The PDK used here is IHP SG13G2 with a modified .lib file: the timing, capacitance and power values were changed, while the .lef, .gds and wire RC files are unchanged. All results below are for the modified .lib, and differ from what the original PDK gives.

## src/rtl/mem_access_unit.sv

```systemverilog
// rtl/mem_access_unit.sv - RV32 load/store initiator to a word-addressed data RAM
module mem_access_unit #(
    parameter int ADDR_W      = 10,
    parameter int MEM_LATENCY = 1
) (
    input  logic              clk,
    input  logic              reset_n,
    input  logic              req_valid,
    output logic              req_ready,
    input  logic              req_write,
    input  logic [1:0]        req_size,
    input  logic              req_unsigned,
    input  logic [31:0]       req_addr,
    input  logic [31:0]       req_wdata,
    output logic              resp_valid,
    input  logic              resp_ready,
    output logic [31:0]       resp_rdata,
    output logic              resp_err,
    output logic              mem_write_enable,
    output logic [ADDR_W-1:0] mem_address,
    output logic [31:0]       mem_data_in,
    input  logic [31:0]       mem_data_out
);

    typedef enum logic [1:0] {IDLE, RD, WR, RESP} state_t;

    localparam int CNT_W = (MEM_LATENCY > 1) ? $clog2(MEM_LATENCY) : 1;
    localparam logic [CNT_W-1:0] CNT_LAST = CNT_W'(MEM_LATENCY - 1);

    state_t            state, state_n;
    logic [CNT_W-1:0]  cnt, cnt_n;
    logic              op_write, op_write_n;
    logic [1:0]        op_size, op_size_n;
    logic              op_unsigned, op_unsigned_n;
    logic [1:0]        op_off, op_off_n;
    logic [31:0]       op_wdata, op_wdata_n;
    logic              req_ready_n, resp_valid_n, resp_err_n, we_n;
    logic [31:0]       resp_rdata_n, data_in_n;
    logic [ADDR_W-1:0] address_n;
    logic              req_bad;

    function automatic logic [31:0] extract(input logic [31:0] w, input logic [1:0] size,
                                            input logic uns, input logic [1:0] off);
        logic [7:0]  b;
        logic [15:0] h;
        b = 8'(w >> {off, 3'b000});
        h = off[1] ? w[31:16] : w[15:0];
        case (size)
            2'b00:   extract = uns ? {24'b0, b} : {{24{b[7]}}, b};
            2'b01:   extract = uns ? {16'b0, h} : {{16{h[15]}}, h};
            default: extract = w;
        endcase
    endfunction

    // Replace only the addressed lane of the word read back from RAM.
    function automatic logic [31:0] merge(input logic [31:0] w, input logic [31:0] wd,
                                          input logic [1:0] size, input logic [1:0] off);
        logic [31:0] m;
        m = w;
        if (size == 2'b00) begin
            case (off)
                2'd0:    m[7:0]   = wd[7:0];
                2'd1:    m[15:8]  = wd[7:0];
                2'd2:    m[23:16] = wd[7:0];
                default: m[31:24] = wd[7:0];
            endcase
        end else if (size == 2'b01) begin
            if (off[1]) m[31:16] = wd[15:0];
            else        m[15:0]  = wd[15:0];
        end else begin
            m = wd;
        end
        merge = m;
    endfunction

    assign req_bad = (req_size == 2'b11) ||
                     (req_size == 2'b01 && req_addr[0]) ||
                     (req_size == 2'b10 && req_addr[1:0] != 2'b00) ||
                     (req_addr[31:ADDR_W+2] != '0);

    always_comb begin
        state_n       = state;
        cnt_n         = cnt;
        op_write_n    = op_write;
        op_size_n     = op_size;
        op_unsigned_n = op_unsigned;
        op_off_n      = op_off;
        op_wdata_n    = op_wdata;
        resp_valid_n  = resp_valid;
        resp_err_n    = resp_err;
        resp_rdata_n  = resp_rdata;
        we_n          = mem_write_enable;
        address_n     = mem_address;
        data_in_n     = mem_data_in;
        case (state)
            IDLE: begin
                if (req_valid && req_ready) begin
                    op_write_n    = req_write;
                    op_size_n     = req_size;
                    op_unsigned_n = req_unsigned;
                    op_off_n      = req_addr[1:0];
                    op_wdata_n    = req_wdata;
                    if (req_bad) begin
                        state_n      = RESP;
                        resp_valid_n = 1'b1;
                        resp_err_n   = 1'b1;
                        resp_rdata_n = '0;
                    end else begin
                        address_n = req_addr[ADDR_W+1:2];
                        cnt_n     = '0;
                        if (req_write && req_size == 2'b10) begin
                            state_n   = WR;
                            we_n      = 1'b1;
                            data_in_n = req_wdata;
                        end else begin
                            state_n = RD;
                        end
                    end
                end
            end
            RD: begin
                cnt_n = cnt + 1'b1;
                if (cnt == CNT_LAST) begin
                    cnt_n = '0;
                    if (op_write) begin
                        state_n   = WR;
                        we_n      = 1'b1;
                        data_in_n = merge(mem_data_out, op_wdata, op_size, op_off);
                    end else begin
                        state_n      = RESP;
                        resp_valid_n = 1'b1;
                        resp_err_n   = 1'b0;
                        resp_rdata_n = extract(mem_data_out, op_size, op_unsigned, op_off);
                    end
                end
            end
            WR: begin
                cnt_n = cnt + 1'b1;
                if (cnt == CNT_LAST) begin
                    cnt_n        = '0;
                    state_n      = RESP;
                    we_n         = 1'b0;
                    resp_valid_n = 1'b1;
                    resp_err_n   = 1'b0;
                    resp_rdata_n = '0;
                end
            end
            default: begin
                if (resp_ready) begin
                    state_n      = IDLE;
                    resp_valid_n = 1'b0;
                    resp_err_n   = 1'b0;
                    resp_rdata_n = '0;
                end
            end
        endcase
        req_ready_n = (state_n == IDLE);
    end

    always_ff @(posedge clk) begin
        if (!reset_n) begin
            state            <= IDLE;
            cnt              <= '0;
            op_write         <= 1'b0;
            op_size          <= 2'b00;
            op_unsigned      <= 1'b0;
            op_off           <= 2'b00;
            op_wdata         <= '0;
            req_ready        <= 1'b0;
            resp_valid       <= 1'b0;
            resp_err         <= 1'b0;
            resp_rdata       <= '0;
            mem_write_enable <= 1'b0;
            mem_address      <= '0;
            mem_data_in      <= '0;
        end else begin
            state            <= state_n;
            cnt              <= cnt_n;
            op_write         <= op_write_n;
            op_size          <= op_size_n;
            op_unsigned      <= op_unsigned_n;
            op_off           <= op_off_n;
            op_wdata         <= op_wdata_n;
            req_ready        <= req_ready_n;
            resp_valid       <= resp_valid_n;
            resp_err         <= resp_err_n;
            resp_rdata       <= resp_rdata_n;
            mem_write_enable <= we_n;
            mem_address      <= address_n;
            mem_data_in      <= data_in_n;
        end
    end

endmodule

```

## config.mk

```make
export PLATFORM = ihp-sg13g2
export DESIGN_NAME = mem_access_unit
export DESIGN_NICKNAME = d
export VERILOG_FILES = /design/src/rtl/mem_access_unit.sv
export SDC_FILE = /design/constraint.sdc
export NUM_CORES = 1
export LEC_CHECK = 0
export BUFFER_PORTS_ARGS = -buffer_cell sg13g2_buf_2
export CAP_MARGIN = 10
export CORE_MARGIN = 20
export CORE_UTILIZATION = 59
export CTS_CLUSTER_DIAMETER = 60
export DETAILED_ROUTE_END_ITERATION = 12
export HOLD_SLACK_MARGIN = 0.08
export LIB_FILES = /design/modified/sg13g2_stdcell_typ_1p20V_25C.lib
export PLACE_DENSITY = 0.95
export SYNTH_ARGS = -nofsm -noshare
export SYNTH_HDL_FRONTEND = slang
export SYNTH_SLANG_ARGS = --single-unit
```

## constraint.sdc

```tcl
create_clock -name clk -period 2.85 [get_ports clk]
set_input_delay 0.1425 -clock clk [delete_from_list [all_inputs] [get_ports clk]]
set_output_delay 0.1425 -clock clk [all_outputs]
set_load 0.02 [all_outputs]
```

## ihp-sg13g2_excerpts/config.mk

```make
# From ihp-sg13g2/config.mk (excerpt)
# A value set with ?= is a default, which the design's own settings replace.
export DONT_USE_CELLS += \
sg13g2_lgcp_1 \
sg13g2_sighold \
sg13g2_slgcp_1 \
sg13g2_dfrbp_2
export IO_PLACER_V ?= Metal2
export IO_PLACER_H ?= Metal3
export MIN_ROUTING_LAYER    ?= Metal2
export MAX_ROUTING_LAYER    ?= Metal5
```

## ihp-sg13g2_excerpts/tech.lef

```lef
# From ihp-sg13g2/lef/sg13g2_tech.lef (excerpt)
LAYER Metal2
  TYPE ROUTING ;
  DIRECTION VERTICAL ;
  PITCH 0.48 ;
  WIDTH 0.20 ;
END Metal2
LAYER Metal3
  TYPE ROUTING ;
  DIRECTION HORIZONTAL ;
  PITCH 0.42 ;
  WIDTH 0.20 ;
END Metal3
LAYER Metal4
  TYPE ROUTING ;
  DIRECTION VERTICAL ;
  PITCH 0.48 ;
  WIDTH 0.20 ;
END Metal4
LAYER Metal5
  TYPE ROUTING ;
  DIRECTION HORIZONTAL ;
  PITCH 0.42 ;
  WIDTH 0.20 ;
END Metal5
# From ihp-sg13g2/lef/sg13g2_stdcell.lef (excerpt)
SITE CoreSite
  CLASS CORE ;
  SIZE 0.48 BY 3.78 ;
END CoreSite
```

## ihp-sg13g2_excerpts/setRC.tcl

```tcl
# From ihp-sg13g2/setRC.tcl (excerpt)
# Resistance in kohm and capacitance in pF, per um of wire. Final timing uses extracted values instead.
set_layer_rc -layer Metal2 -resistance 2.53519E-03 -capacitance 1.69121E-04
set_layer_rc -layer Metal3 -resistance 1.54329E-03 -capacitance 1.82832E-04
set_layer_rc -layer Metal4 -resistance 6.31424E-04 -capacitance 1.66454E-04
set_layer_rc -layer Metal5 -resistance 6.84051E-04 -capacitance 8.57431E-05
set_wire_rc -signal -resistance 2.07259E-03 -capacitance 1.73072E-04
set_wire_rc -clock -resistance 2.48603E-03 -capacitance 1.44812E-04
```

## ihp-sg13g2_excerpts/modified/cells.lib

```liberty
/* Modified .lib (not the original IHP SG13G2 values) */
/* An excerpt, not the whole library; the values are the modified ones that the flow read. Cells:
   for some kinds of gate, the type with the most instances after synthesis (run 1). It also covers
   part of the worst setup path after layout (run 1). Some of that path's arcs have their delay
   table, with only the index points near the path's slews and loads. Further tables are examples,
   with their first few index points only. Other cells, attributes and tables are omitted. */
/* /design/modified/sg13g2_stdcell_typ_1p20V_25C.lib (modified) */
library (sg13g2_stdcell_typ_1p20V_25C) {
  delay_model : table_lookup;
  capacitive_load_unit (1,pf);
  leakage_power_unit : "1pW";
  time_unit : "1ns";
  voltage_unit : "1V";
  nom_voltage : 1.2;
  power_lut_template (POWER_7x7ds1) {
    variable_1 : input_transition_time;
    variable_2 : total_output_net_capacitance;
  }
  lu_table_template (TIMING_DELAY_7x7ds1) {
    variable_1 : input_net_transition;
    variable_2 : total_output_net_capacitance;
  }
  power_lut_template (passive_POWER_7x1ds1) {
    variable_1 : input_transition_time;
  }
  cell (sg13g2_a21oi_1) {
    area : 9.072;
    cell_leakage_power : 54.949;
    pin (Y) {
      direction : "output";
      function : "!((A1*A2)+B1)";
      timing () {
        related_pin : "A1";
        timing_sense : negative_unate;
        timing_type : combinational;
        cell_rise (TIMING_DELAY_7x7ds1) {
          index_1 ("0.0186, 0.0966");
          index_2 ("0.001, 0.0234");
          values ( \
            "0.0684889, 0.260906", \
            "0.106066, 0.308297" \
          );
        }
      }
    }
    pin (A1) {
      direction : "input";
      capacitance : 0.00301392;
      rise_capacitance : 0.00298592;
      fall_capacitance : 0.00304192;
    }
    pin (A2) {
      direction : "input";
      capacitance : 0.00304949;
      rise_capacitance : 0.00309582;
      fall_capacitance : 0.00300316;
    }
    pin (B1) {
      direction : "input";
      capacitance : 0.00287829;
      rise_capacitance : 0.0029488;
      fall_capacitance : 0.00280779;
    }
  }
  cell (sg13g2_and3_1) {
    area : 12.7008;
    cell_leakage_power : 90.9304;
    pin (X) {
      direction : "output";
      function : "(A*B*C)";
      timing () {
        related_pin : "A";
        timing_sense : positive_unate;
        timing_type : combinational;
        cell_rise (TIMING_DELAY_7x7ds1) {
          index_1 ("0.0186, 0.0966, 0.174");
          index_2 ("0.001, 0.0234, 0.039");
          values ( \
            "0.123164, 0.226746, 0.286975", \
            "0.166729, 0.271011, 0.331635", \
            "0.198443, 0.304828, 0.365482" \
          );
        }
      }
    }
    pin (A) {
      direction : "input";
      capacitance : 0.00213;
      rise_capacitance : 0.00212402;
      fall_capacitance : 0.00213598;
    }
    pin (B) {
      direction : "input";
      capacitance : 0.0021121;
      rise_capacitance : 0.00214749;
      fall_capacitance : 0.00207672;
    }
    pin (C) {
      direction : "input";
      capacitance : 0.00211888;
      rise_capacitance : 0.00216435;
      fall_capacitance : 0.00207341;
    }
  }
  cell (sg13g2_buf_1) {
    area : 7.2576;
    cell_leakage_power : 46.3331;
    pin (X) {
      direction : "output";
      function : "A";
      timing () {
        related_pin : "A";
        timing_sense : positive_unate;
        timing_type : combinational;
        cell_rise (TIMING_DELAY_7x7ds1) {
          index_1 ("0.0186, 0.0966, 0.174, 0.3294, 0.6408, 1.263");
          index_2 ("0.001, 0.0234, 0.039, 0.0648, 0.108");
          values ( \
            "0.0685872, 0.159135, 0.21927, 0.31853, 0.484337", \
            "0.114505, 0.205935, 0.266167, 0.365272, 0.531333", \
            "0.143227, 0.235675, 0.295793, 0.395065, 0.560904", \
            "0.183413, 0.279732, 0.339737, 0.43856, 0.604204", \
            "0.237437, 0.343631, 0.403121, 0.501819, 0.666848", \
            "0.31017, 0.434937, 0.49432, 0.59223, 0.757482" \
          );
        }
      }
    }
    pin (A) {
      direction : "input";
      capacitance : 0.00185598;
      rise_capacitance : 0.00188004;
      fall_capacitance : 0.00183192;
    }
  }
  cell (sg13g2_dfrbpq_1) {
    area : 48.9888;
    cell_leakage_power : 398.202;
    pin (Q) {
      direction : "output";
      function : "IQ";
      timing () {
        related_pin : "CLK";
        timing_sense : non_unate;
        timing_type : rising_edge;
        cell_rise (TIMING_DELAY_7x7ds1) {
          index_1 ("0.0186, 0.0966");
          index_2 ("0.0234, 0.039");
          values ( \
            "0.265867, 0.317846", \
            "0.311642, 0.363761" \
          );
        }
      }
    }
    pin (CLK) {
      direction : "input";
      capacitance : 0.00218805;
      rise_capacitance : 0.00234579;
      fall_capacitance : 0.00200402;
      internal_power () {
        rise_power (passive_POWER_7x1ds1) {
          index_1 ("0.0186, 0.0966");
          values ( \
            "0.0133666, 0.0128992" \
          );
        }
      }
    }
    pin (D) {
      direction : "input";
      capacitance : 0.0011215;
      rise_capacitance : 0.00111353;
      fall_capacitance : 0.00112948;
    }
    pin (RESET_B) {
      direction : "input";
      capacitance : 0.00401846;
      rise_capacitance : 0.00402631;
      fall_capacitance : 0.00401192;
    }
    ff (IQ,IQN) {
      clear : "RESET_B'";
      clocked_on : "CLK";
      next_state : "D";
    }
  }
  cell (sg13g2_inv_1) {
    area : 5.4432;
    cell_leakage_power : 26.4613;
    pin (Y) {
      direction : "output";
      function : "!(A)";
      timing () {
        related_pin : "A";
        timing_sense : negative_unate;
        timing_type : combinational;
        cell_rise (TIMING_DELAY_7x7ds1) {
          index_1 ("0.0186, 0.0966, 0.174");
          index_2 ("0.001, 0.0234");
          values ( \
            "0.0168631, 0.0696155", \
            "0.0326634, 0.104451", \
            "0.0405566, 0.132045" \
          );
        }
      }
    }
    pin (A) {
      direction : "input";
      capacitance : 0.00229396;
      rise_capacitance : 0.00233536;
      fall_capacitance : 0.00225257;
    }
  }
  cell (sg13g2_mux2_1) {
    area : 18.144;
    cell_leakage_power : 162.584;
    pin (X) {
      direction : "output";
      function : "(!S*A0)+(S*A1)";
      timing () {
        related_pin : "A0";
        timing_sense : positive_unate;
        timing_type : combinational;
        cell_rise (TIMING_DELAY_7x7ds1) {
          index_1 ("0.0186, 0.0966");
          index_2 ("0.001, 0.0234, 0.039");
          values ( \
            "0.0777625, 0.147273, 0.190965", \
            "0.112718, 0.182556, 0.226343" \
          );
        }
      }
    }
    pin (A0) {
      direction : "input";
      capacitance : 0.002002;
      rise_capacitance : 0.00203257;
      fall_capacitance : 0.00197142;
    }
    pin (A1) {
      direction : "input";
      capacitance : 0.00207692;
      rise_capacitance : 0.00210737;
      fall_capacitance : 0.00204647;
    }
    pin (S) {
      direction : "input";
      capacitance : 0.00363622;
      rise_capacitance : 0.00366954;
      fall_capacitance : 0.0036029;
    }
  }
  cell (sg13g2_nand2_1) {
    area : 7.2576;
    cell_leakage_power : 38.9979;
    pin (Y) {
      direction : "output";
      function : "!(A*B)";
      timing () {
        related_pin : "A";
        timing_sense : negative_unate;
        timing_type : combinational;
        cell_rise (TIMING_DELAY_7x7ds1) {
          index_1 ("0.0186, 0.0966");
          index_2 ("0.001, 0.0234");
          values ( \
            "0.0308965, 0.11813", \
            "0.0594396, 0.176138" \
          );
        }
      }
      internal_power () {
        related_pin : "B";
        rise_power (POWER_7x7ds1) {
          index_1 ("0.0186, 0.0966, 0.174");
          index_2 ("0.001, 0.0234");
          values ( \
            "0.00178388, 0.0019188", \
            "0.00164437, 0.00179431", \
            "0.00175076, 0.00173792" \
          );
        }
      }
    }
    pin (A) {
      direction : "input";
      capacitance : 0.00216445;
      rise_capacitance : 0.00219573;
      fall_capacitance : 0.00213317;
    }
    pin (B) {
      direction : "input";
      capacitance : 0.00223359;
      rise_capacitance : 0.00232202;
      fall_capacitance : 0.00214515;
    }
  }
  cell (sg13g2_nor2_1) {
    area : 7.2576;
    cell_leakage_power : 61.3634;
    pin (Y) {
      direction : "output";
      function : "!(A+B)";
    }
    pin (A) {
      direction : "input";
      capacitance : 0.00279743;
      rise_capacitance : 0.00277121;
      fall_capacitance : 0.00282365;
    }
    pin (B) {
      direction : "input";
      capacitance : 0.00268554;
      rise_capacitance : 0.00275335;
      fall_capacitance : 0.00261771;
    }
  }
  cell (sg13g2_nor2b_1) {
    area : 9.072;
    pin (Y) {
      direction : "output";
      function : "!(A+!B_N)";
      timing () {
        related_pin : "B_N";
        timing_sense : positive_unate;
        timing_type : combinational;
        cell_rise (TIMING_DELAY_7x7ds1) {
          index_1 ("0.0186, 0.0966, 0.174");
          index_2 ("0.039, 0.0648");
          values ( \
            "0.392612, 0.591425", \
            "0.438255, 0.637269", \
            "0.467344, 0.666503" \
          );
        }
      }
    }
    pin (A) {
      direction : "input";
      capacitance : 0.0026896;
      rise_capacitance : 0.00275759;
      fall_capacitance : 0.00262161;
    }
    pin (B_N) {
      direction : "input";
      capacitance : 0.00208466;
      rise_capacitance : 0.00211244;
      fall_capacitance : 0.00205688;
    }
  }
  cell (sg13g2_o21ai_1) {
    area : 9.072;
    cell_leakage_power : 65.8528;
    pin (Y) {
      direction : "output";
      function : "!((A1+A2)*B1)";
      timing () {
        related_pin : "A2";
        timing_sense : negative_unate;
        timing_type : combinational;
        cell_fall (TIMING_DELAY_7x7ds1) {
          index_1 ("0.174, 0.3294, 0.6408");
          index_2 ("0.001, 0.0234, 0.039");
          values ( \
            "0.0880674, 0.231253, 0.310927", \
            "0.105653, 0.285725, 0.374992", \
            "0.123909, 0.367884, 0.47747" \
          );
        }
      }
      internal_power () {
        related_pin : "B1";
        rise_power (POWER_7x7ds1) {
          index_1 ("0.0186, 0.0966");
          index_2 ("0.001, 0.0234, 0.039");
          values ( \
            "0.0012946, 0.00168719, 0.00168136", \
            "0.00117737, 0.00150676, 0.00153655" \
          );
        }
      }
    }
    pin (A1) {
      direction : "input";
      capacitance : 0.00276467;
      rise_capacitance : 0.00284063;
      fall_capacitance : 0.00268871;
    }
    pin (A2) {
      direction : "input";
      capacitance : 0.00273929;
      rise_capacitance : 0.00289258;
      fall_capacitance : 0.002586;
    }
    pin (B1) {
      direction : "input";
      capacitance : 0.0026319;
      rise_capacitance : 0.00270569;
      fall_capacitance : 0.0025581;
    }
  }
  cell (sg13g2_or2_1) {
    area : 9.072;
    cell_leakage_power : 47.1069;
    pin (X) {
      direction : "output";
      function : "(A+B)";
      timing () {
        related_pin : "B";
        timing_sense : positive_unate;
        timing_type : combinational;
        cell_rise (TIMING_DELAY_7x7ds1) {
          index_1 ("0.174, 0.3294, 0.6408");
          index_2 ("0.001, 0.0234");
          values ( \
            "0.0894682, 0.145215", \
            "0.11406, 0.172687", \
            "0.147607, 0.212703" \
          );
        }
      }
    }
    pin (A) {
      direction : "input";
      capacitance : 0.00219719;
      rise_capacitance : 0.00218878;
      fall_capacitance : 0.00220559;
    }
    pin (B) {
      direction : "input";
      capacitance : 0.00204444;
      rise_capacitance : 0.00209057;
      fall_capacitance : 0.00199829;
    }
  }
  cell (sg13g2_tiehi) {
    area : 7.2576;
    cell_leakage_power : 40.6463;
    pin (L_HI) {
      direction : "output";
      function : "1";
    }
  }
}
```

Results with the modified .lib:
* Use of the excerpt's cells after synthesis (run 1)
** Instances and area
- nand2_1 :: count 134, area 972.5 sq um
- dfrbpq_1 :: count 118, area 5780.7 sq um
- o21ai_1 :: count 113, area 1025.1 sq um
- a21oi_1 :: count 89, area 807.4 sq um
- buf_1 :: count 58, area 420.9 sq um
- inv_1 :: count 30, area 163.3 sq um
- nor2_1 :: count 18, area 130.6 sq um
- nor2b_1 :: count 17, area 154.2 sq um
- mux2_1 :: count 8, area 145.2 sq um
- or2_1 :: count 7, area 63.5 sq um
- and3_1 :: count 5, area 63.5 sq um
- tiehi :: count 1, area 7.3 sq um
- types not in the excerpt (16) :: count 183, area 2087.6 sq um
- total :: count 781, area 11821.8 sq um

* Worst setup path after layout (run 1), arc by arc
Loads are pin plus wire capacitance. Wire resistance can move a delay away from a plain table lookup.
** Launch
- Kind :: flip-flop to flip-flop
- Launch clock arrival :: 0.4920 ns
** Arc by arc
- dfrbpq_1 :: arc CLK->Q, edge in and out rise->rise, input wire delay 0.0000 ns, input transition 0.0307 ns, load 0.0340 pF, cell delay 0.3078 ns, output arrival 0.7999 ns
- nor2b_1 :: arc B_N->Y, edge in and out rise->rise, input wire delay 0.0006 ns, input transition 0.1717 ns, load 0.0406 pF, cell delay 0.4787 ns, output arrival 1.2792 ns
- buf_1 :: arc A->X, edge in and out rise->rise, input wire delay 0.0010 ns, input transition 0.4644 ns, load 0.0202 pF, cell delay 0.2928 ns, output arrival 1.5730 ns
- buf_1 :: arc A->X, edge in and out rise->rise, input wire delay 0.0001 ns, input transition 0.1324 ns, load 0.0379 pF, cell delay 0.2755 ns, output arrival 1.8486 ns
- buf_1 :: arc A->X, edge in and out rise->rise, input wire delay 0.0005 ns, input transition 0.2209 ns, load 0.0385 pF, cell delay 0.3068 ns, output arrival 2.1559 ns
- buf_1 :: arc A->X, edge in and out rise->rise, input wire delay 0.0008 ns, input transition 0.2248 ns, load 0.0400 pF, cell delay 0.3132 ns, output arrival 2.4700 ns
- o21ai_1 :: arc A2->Y, edge in and out rise->fall, input wire delay 0.0010 ns, input transition 0.2327 ns, load 0.0096 pF, cell delay 0.1551 ns, output arrival 2.6262 ns
- nor3_1 :: arc C->Y, edge in and out fall->rise, input wire delay 0.0002 ns, input transition 0.1055 ns, load 0.0128 pF, cell delay 0.2557 ns, output arrival 2.8821 ns
- or2_1 :: arc B->X, edge in and out rise->rise, input wire delay 0.0004 ns, input transition 0.2680 ns, load 0.0102 pF, cell delay 0.1279 ns, output arrival 3.0105 ns
** End of the path
- Arrival time :: 3.0106 ns
- Required time :: 3.2048 ns
- Slack :: 0.1942 ns

Results with the modified .lib:
==> results of run 1 <==
==> cell usage after synthesis (2+ instances only) <==
master and n:
a21o_1 36, a21oi_1 89, a221oi_1 32, a22oi_1 21
and3_1 5, buf_1 58, buf_2 11, buf_4 5
dfrbpq_1 118, inv_1 30, mux2_1 8, nand2_1 134
nand2b_1 20, nand3_1 33, nand3b_1 2, nor2_1 18
nor2b_1 17, nor3_1 11, nor4_1 5, nor4_2 2
o21ai_1 113, or2_1 7
==> per-layer routing <==
| metal | vias to the layer above | wire length [µm] |
|---|---|---|
| Metal3 | 856 | 16600 |
| Metal2 | 3970 | 19600 |
| Metal4 | 37 | 6590 |
| Metal1 | 3604 | - |
| Metal5 | - | 184 |
==> critical path: stages, from the launching register on <==
cell      delay, ns
dfrbpq_1       0.31
nor2b_1        0.48
buf_1          0.29
buf_1          0.28
buf_1          0.31
buf_1          0.31
o21ai_1        0.16
nor3_1         0.26
or2_1          0.13
==> area by class of cell <==
| cell class | instances | area, µm² | share of cell area (%) |
|---|---|---|---|
| clock inverters | 10 | 54.4 | 0.316 |
| tie cells | 118 | 856 | 4.97 |
| multi-input cells | 558 | 5280 | 30.7 |
| repair buffers | 348 | 3580 | 20.8 |
| inverters | 30 | 163 | 0.948 |
| flip-flops and latches | 118 | 5780 | 33.6 |
| clock buffers | 49 | 1500 | 8.73 |
==> power breakdown <==
part / switching [mW] / internal (mW)
registers: 0.0630 / 2.91
logic: 0.524 / 0.255
clock network: 0.639 / 1.16
total: 1.23 / 4.32
==> stage by stage <==
| stage | cells | util, % | area [µm²] | hold slack, ns |
|---|---|---|---|---|
| final | 1231 | 89.7 | 17200 | 0.118 |
| after global routing | 1231 | 89.7 | 17200 | 0.112 |
| after CTS | 1229 | 89.6 | 17200 | 0.0885 |
| after detailed placement | 1090 | 74.7 | 14300 | 0.335 |
| after global placement | 1090 | 74.7 | 14300 | 0.329 |
| after floorplan | 898 | - | 12700 | 0.287 |
==> registers in the layout, indices dropped and copies added, names as in the netlist <==
register and count:
mem_write_enable 1, op_off 2, mem_data_in 32, state 2
req_ready 1, resp_rdata 32, op_write 1, mem_address 10
op_wdata 32, op_unsigned 1, resp_valid 1, op_size 2
resp_err 1
==> cells by family after synthesis <==
kind of cell,Yosys count,synth area share (%)
AOI/OAI and AO/OA,292,25.3
and+or+nand+nor,258,18.1
buffers and inverters,104,6.40
muxes,8,1.23
other,1,0.0614
DFF,118,48.9
==> what timing repair did <==
| item | CTS | global route |
|---|---|---|
| endpoints found under the hold margin | 95 | 0 |
| setup buffers | 0 | 2 |
| hold buffers | 80 | 0 |
| endpoints found under the setup margin | 0 | 1 |
==> worst max path at each step <==
stage	start	endpoint	depth (start not counted)
floorplan	req_ready	mem_data_in[18]	7
global placement	req_addr[27]	mem_data_in[29]	9
detailed placement	req_addr[26]	mem_data_in[19]	9
CTS	state[0]	mem_data_in[19]	8
global route	state[0]	mem_data_in[28]	8
finish	state[0]	mem_data_in[28]	8
==> results by group, run 1 <==
Logic synthesis
  • Mean post-synth cell area: around 15 µm²
  • Share of the synthesized area in the top cell type: 48.9%
  • Yosys warns: 1
  • Synth cell types: 28
  • Synth area leaders: dfrbpq_1, o21ai_1, nand2_1
  • Area leader, netlist: dfrbpq_1
  • Ys flop type: dfrbpq_1
  • Post-Synthesis Cells: just under 800
  • Sequential element share of the synthesized area: between 40 and 50%
  • FF+latch count, synth: 118
  • Post-synthesis cell area: around 12000 µm²

Cells and area
  • Nets: about 1300
  • # fillers: just over 500
  • Diodes inserted: 0
  • Share of post-route cells with drive strength above 1: 19.3%
  • Highest-count cells in the layout ignoring fill and taps: buf_2, nand2_1, dfrbpq_1, tiehi, o21ai_1
  • Area Growth Syn to Fin: 45.7%
  • Commonest non-fill, non-tap cell in the layout: buf_2

Drt
  • WL final: about 43 mm
  • DRC: 0
  • Routed WL per cell: ~35 µm
  • Vias/cell: between 6 and 7
  • DRT iter0 DRCs: ~1100
  • TritonRoute pass-1 iters: 5
  • DR vias: 8467
  • Antenna-violating nets left: 0

Worst setup path
  • R2R cell count: 8
  • R2r setup slk: roughly 0.19 ns
  • Largest fanout on the critical path: 8
  • Crit Path Category: reg2reg
  • FF-to-FF Start: state[0]
  • Req. time, crit path: between 3 and 4 ns
  • Worst setup SP type: register
  • Critical Path End Type: register
  • CP arrival: between 3 and 4 ns
  • Capture point of the worst reg-to-reg path: mem_data_in[28]

Global route
  • GRT busiest layer: Metal2
  • Metal3 Use GR: 23.2%
  • First-pass GRT wire length: 63.1 mm
  • Tot GR Track Use: between 15 and 20%
  • Pin count of the biggest net entering global routing: 17
  • GR Layer Usage Metal2: a little over two fifths
  • Gr ovfl total: 0
  • Initial antenna violation count: 0
  • Vias in the first global route: about 8200
  • GRT Metal4 Usage: around 4.7%

Placement
  • PortBufs: roughly 180
  • RePlAce Congestion: roughly 0.57
  • Placement Setup Slack: around 0.38 ns
  • Detail Placement HPWL: ~26 mm

Clock network
  • Reg clk slew, reported paths: roughly 0.03 ns
  • CTS Buf Count: just under 50
  • Root Buffer: buf_8
  • CTS sink cnt: around 120
  • Clock Latency Late Sink: about 0.51 ns
  • CTS tree: built
  • CTS H-tree lvls: 5
  • Cts repair resizes: 0
  • Clock Tree Buf Depth: 3

Timing
  • Slew margin rel.: slightly below 80%
  • Final WS setup: roughly 0.19 ns
  • TNS Setup: 0 ns
  • Unrepaired setup endpoints after global routing: no
  • Endpoints failing setup: 0
  • Slew @ Worst Pin: roughly 0.55 ns
  • Final hold violations: 0
  • Fin. max-slew vios: 0
  • Max-fanout violation count: 1
  • Worst Skew: ~0.014 ns
  • Final worst path period share: between 90 and 100%
  • Highest clock rate: between 300 and 400 MHz
  • Minimum clock period: about 2.7 ns

Flow run
  • Max-cap check violation count: 0

Worst hold path
  • Hold wc startpoint: mem_data_out[12]
  • Hold depth: 3
  • Min-Delay Endpoint: resp_rdata[12]
  • Hold Path Class: in2reg

Floorplanning
  • Core Footprint: 19200 µm²
  • Starting Density: 61.6%
  • Tapcells: 0
  • Die area: roughly 33000 µm²
  • Top-level port count: between 150 and 200
  • Die height: approximately 180 µm
  • FP Rows: 36
  • Die width: between 150 and 200 µm

Power
  • PD cells: 322 nW/µm²
  • Post-layout power: 5.55 mW
  • Leakage: ~170 nW
  • Worst VDD drop: 7730 µV

Run status
  • Failing checks: fanout limit
  • Status: complete, but fails checks
Note: power is estimated with default switching activity, not from simulation.
==> inputs of run 2 (changes only) <==
--- a/config.mk
+++ b/config.mk
@@ -8,12 +8,12 @@
 export BUFFER_PORTS_ARGS = -buffer_cell sg13g2_buf_2
 export CAP_MARGIN = 10
 export CORE_MARGIN = 20
-export CORE_UTILIZATION = 59
+export CORE_UTILIZATION = 49
 export CTS_CLUSTER_DIAMETER = 60
 export DETAILED_ROUTE_END_ITERATION = 12
 export HOLD_SLACK_MARGIN = 0.08
 export LIB_FILES = /design/modified/sg13g2_stdcell_typ_1p20V_25C.lib
-export PLACE_DENSITY = 0.95
+export PLACE_DENSITY = 0.86
 export SYNTH_ARGS = -nofsm -noshare
 export SYNTH_HDL_FRONTEND = slang
 export SYNTH_SLANG_ARGS = --single-unit
==> constraint.sdc (replaced) <==
create_clock -name clk -period 2.4 [get_ports clk]
set_input_delay 0.24 -clock clk [delete_from_list [all_inputs] [get_ports clk]]
set_output_delay 0.24 -clock clk [all_outputs]
set_load 0.02 [all_outputs]
Results with the modified .lib:
==> run 2 against run 1 <==
Effect of this change: the run still ends with fanout limit unresolved; final cell count shrank 1.8%; combinational power grew 9.8%; clock-buffer cell count is the same; die area grew 16%.
==> results by group, run 2 (synthesis results as in run 1) <==
Run status
  • Status: complete, but fails checks (unchanged)
  • Failing checks: fanout limit (unchanged)

Cells and area
  • Fin area: 16800 µm² (was 17200 µm²)
  • Highest-count cells in the layout ignoring fill and taps: buf_2, nand2_1, dfrbpq_1, tiehi, o21ai_1 (unchanged)
  • Diodes inserted: 0 (unchanged)
  • Nets: 1305 (was 1327)
  • Fin cells: 1209 (was 1231)
  • Share of post-route cells with drive strength above 1: 19.9% (was 19.3%)
  • Area Growth Syn to Fin: 42.0% (was 45.7%)
  • Largest registers: mem_data_in x32, op_wdata x32, resp_rdata x32 (unchanged)
  • Commonest non-fill, non-tap cell in the layout: buf_2 (unchanged)

Drt
  • WL final: 35.2 mm (was 42.9 mm)
  • Antenna-violating nets left: 0 (unchanged)
  • WL Metal2: 17.2 mm (was 19.6 mm)
  • Vias/cell: 6.15 (was 6.88)
  • Routed Metal3 length: 14.9 mm (was 16.6 mm)
  • Routed WL per cell: 29.1 µm (was 34.9 µm)
  • DR vias: 7438 (was 8467)
  • DRC: 0 (unchanged)
  • Metal4 wire length: 2.96 mm (was 6.59 mm)
  • TritonRoute pass-1 iters: 4 (was 5)
  • DRT iter0 DRCs: 584 (was 1076)

Power
  • Combinational share of power: 13.3% (was 14.0%)
  • Clock network fraction of total power: 32.2% (was 32.4%)
  • Worst VDD drop: 13200 µV (was 7730 µV)
  • Leakage: 345 nW (was 168 nW)
  • Net Sw Frac: 20.6% (was 22.1%)
  • Switching power: 1.33 mW (was 1.23 mW)
  • Sequential power share: 54.5% (was 53.5%)
  • PD cells: 384 nW/µm² (was 322 nW/µm²)
  • Internal Power: 5.12 mW (was 4.32 mW)

Global route
  • Pin count of the biggest net entering global routing: 17 (unchanged)
  • Tot GR Track Use: 12.0% (was 17.1%)
  • Initial antenna violation count: 0 (unchanged)
  • Gr ovfl total: 0 (unchanged)
  • First-pass GRT wire length: 52.1 mm (was 63.1 mm)
  • Vias in the first global route: 7168 (was 8168)

Worst setup path
  • Worst setup SP type: register (unchanged)
  • Req. time, crit path: 2.72 ns (was 3.20 ns)
  • Slowest stage delay, CP: 0.33 ns (was 0.48 ns)
  • Largest fanout on the critical path: 8 (unchanged)
  • Slowest library cell on the worst path: buf_1 (was nor2b_1)
  • Critical Path End Type: register (unchanged)
  • Most used cell, CP: buf_1 (unchanged)
  • CP arrival: 2.45 ns (was 3.01 ns)
  • Worst path cell trace: nor2b_1, buf_1, buf_1, buf_1, o21ai_1, a21o_1, o21ai_1 (was nor2b_1, buf_1, buf_1, buf_1, buf_1, o21ai_1, nor3_1, or2_1)
  • Crit Path Category: reg2reg (unchanged)

Placement
  • PortBufs: 181 (unchanged)
  • Post-DP Area: 14400 µm² (was 14300 µm²)
  • RePlAce Congestion: 0.598 (was 0.567)
  • Placement Setup Slack: 0.152 ns (was 0.381 ns)
  • Placed cell count: 1100 (was 1090)
  • Detail Placement HPWL: 26.2 mm (was 26.0 mm)

Timing
  • Worst Skew: 0.0144 ns (was 0.0139 ns)
  • TNS Setup: 0 ns (unchanged)
  • Fin. max-slew vios: 0 (unchanged)
  • Slew @ Worst Pin: 0.575 ns (was 0.550 ns)
  • Slew margin rel.: 77.0% (was 78.1%)
  • Final worst path period share: 88.7% (was 93.2%)
  • Max-fanout violation count: 1 (unchanged)
  • Unrepaired setup endpoints after global routing: no (unchanged)
  • Worst Hold Margin: 0.111 ns (was 0.118 ns)
  • Final hold violations: 0 (unchanged)
  • Final WS setup: 0.272 ns (was 0.194 ns)
  • Highest clock rate: 470 MHz (was 377 MHz)
  • Minimum clock period: 2.13 ns (was 2.66 ns)
  • Endpoints failing setup: 0 (unchanged)

Clock network
  • Clock Latency Late Sink: 0.50 ns (was 0.51 ns)
  • CTS sink cnt: 118 (unchanged)
  • CTS H-tree lvls: 5 (unchanged)
  • Root Buffer: buf_8 (unchanged)
  • CTS tree: built (unchanged)
  • CTS Buf Count: 49 (unchanged)
  • Clock Tree Buf Depth: 3 (unchanged)
  • Reg clk slew, reported paths: 0.04 ns (was 0.03 ns)

Floorplanning
  • FP Rows: 40 (was 36)
  • Die area: 38200 µm² (was 33000 µm²)
  • Tapcells: 0 (unchanged)
  • Starting Density: 50.4% (was 61.6%)
  • Top-level port count: 182 (unchanged)
  • Die width: 195 µm (was 182 µm)
  • Die height: 195 µm (was 182 µm)
  • Core Footprint: 23400 µm² (was 19200 µm²)

Worst hold path
  • Hold Path Class: in2reg (unchanged)

Flow run
  • Max-cap check violation count: 0 (unchanged)
==> run 2: power by group through the flow <==
stage | sequential [mW] | clock [mW] | combinational [mW]
5_1_grt | 3.52 | 2.20 | 0.931
2_1_floorplan | 3.57 | 0 | 0.449
3_3_place_gp | 3.54 | 0 | 0.755
4_1_cts | 3.51 | 2.07 | 0.824
6_report | 3.52 | 2.08 | 0.855
3_5_place_dp | 3.55 | 0 | 0.777
==> run 2: area by class of cell <==
cell class / instances / area, µm²
multi-input combinational: 558 / 5280
tie: 118 / 856
sequential: 118 / 5780
fill: 1070 / 6660
clock inverter: 10 / 54.4
clock buffer: 49 / 1500
timing repair buffer: 326 / 3150
inverter: 30 / 163
==> run 2: per-layer routing <==
| metal | up-vias | global-route usage [%] | part of all wire [%] |
|---|---|---|---|
| Metal1 | 3574 | - | - |
| Metal2 | 3393 | 30.6 | 49 |
| Metal3 | 453 | 18.1 | 42 |
| Metal4 | 18 | 0.870 | 8.4 |
| Metal5 | - | 0 | 0.30 |
==> run 2: critical path, delay by kind of cell, from the launching register on <==
kind / cells / cell delay [ns]
compound gates: 3 / 0.47
buf+inv: 3 / 0.89
flops: 1 / 0.31
simple gates: 1 / 0.27
==> run 2: final timing paths <==
path	slack (ns)	startpoint	cells after the start	end
worst max-delay path	0.27	state[0]	7	mem_data_in[26]
worst min-delay path	0.11	mem_data_out[23]	3	resp_rdata[23]
worst max register to register	0.27	state[0]	7	mem_data_in[26]
worst min register to register	0.35	resp_rdata[14]	2	resp_rdata[14]
==> run 2: stage by stage <==
step                      utilization (%)  total power, mW
after detailed placement             61.5             4.32
after CTS                            71.6             6.41
final                                71.6             6.45
after global routing                 71.6             6.65
after global placement               61.5             4.30
after floorplan                         -             4.02
==> run 2: what timing repair did <==
item / CTS / global route
hold buffers: 49 / 0
setup endpoints to repair: 0 / 2
endpoints found under the hold margin: 50 / 0
setup buffers: 0 / 1
resized for setup: 0 / 0
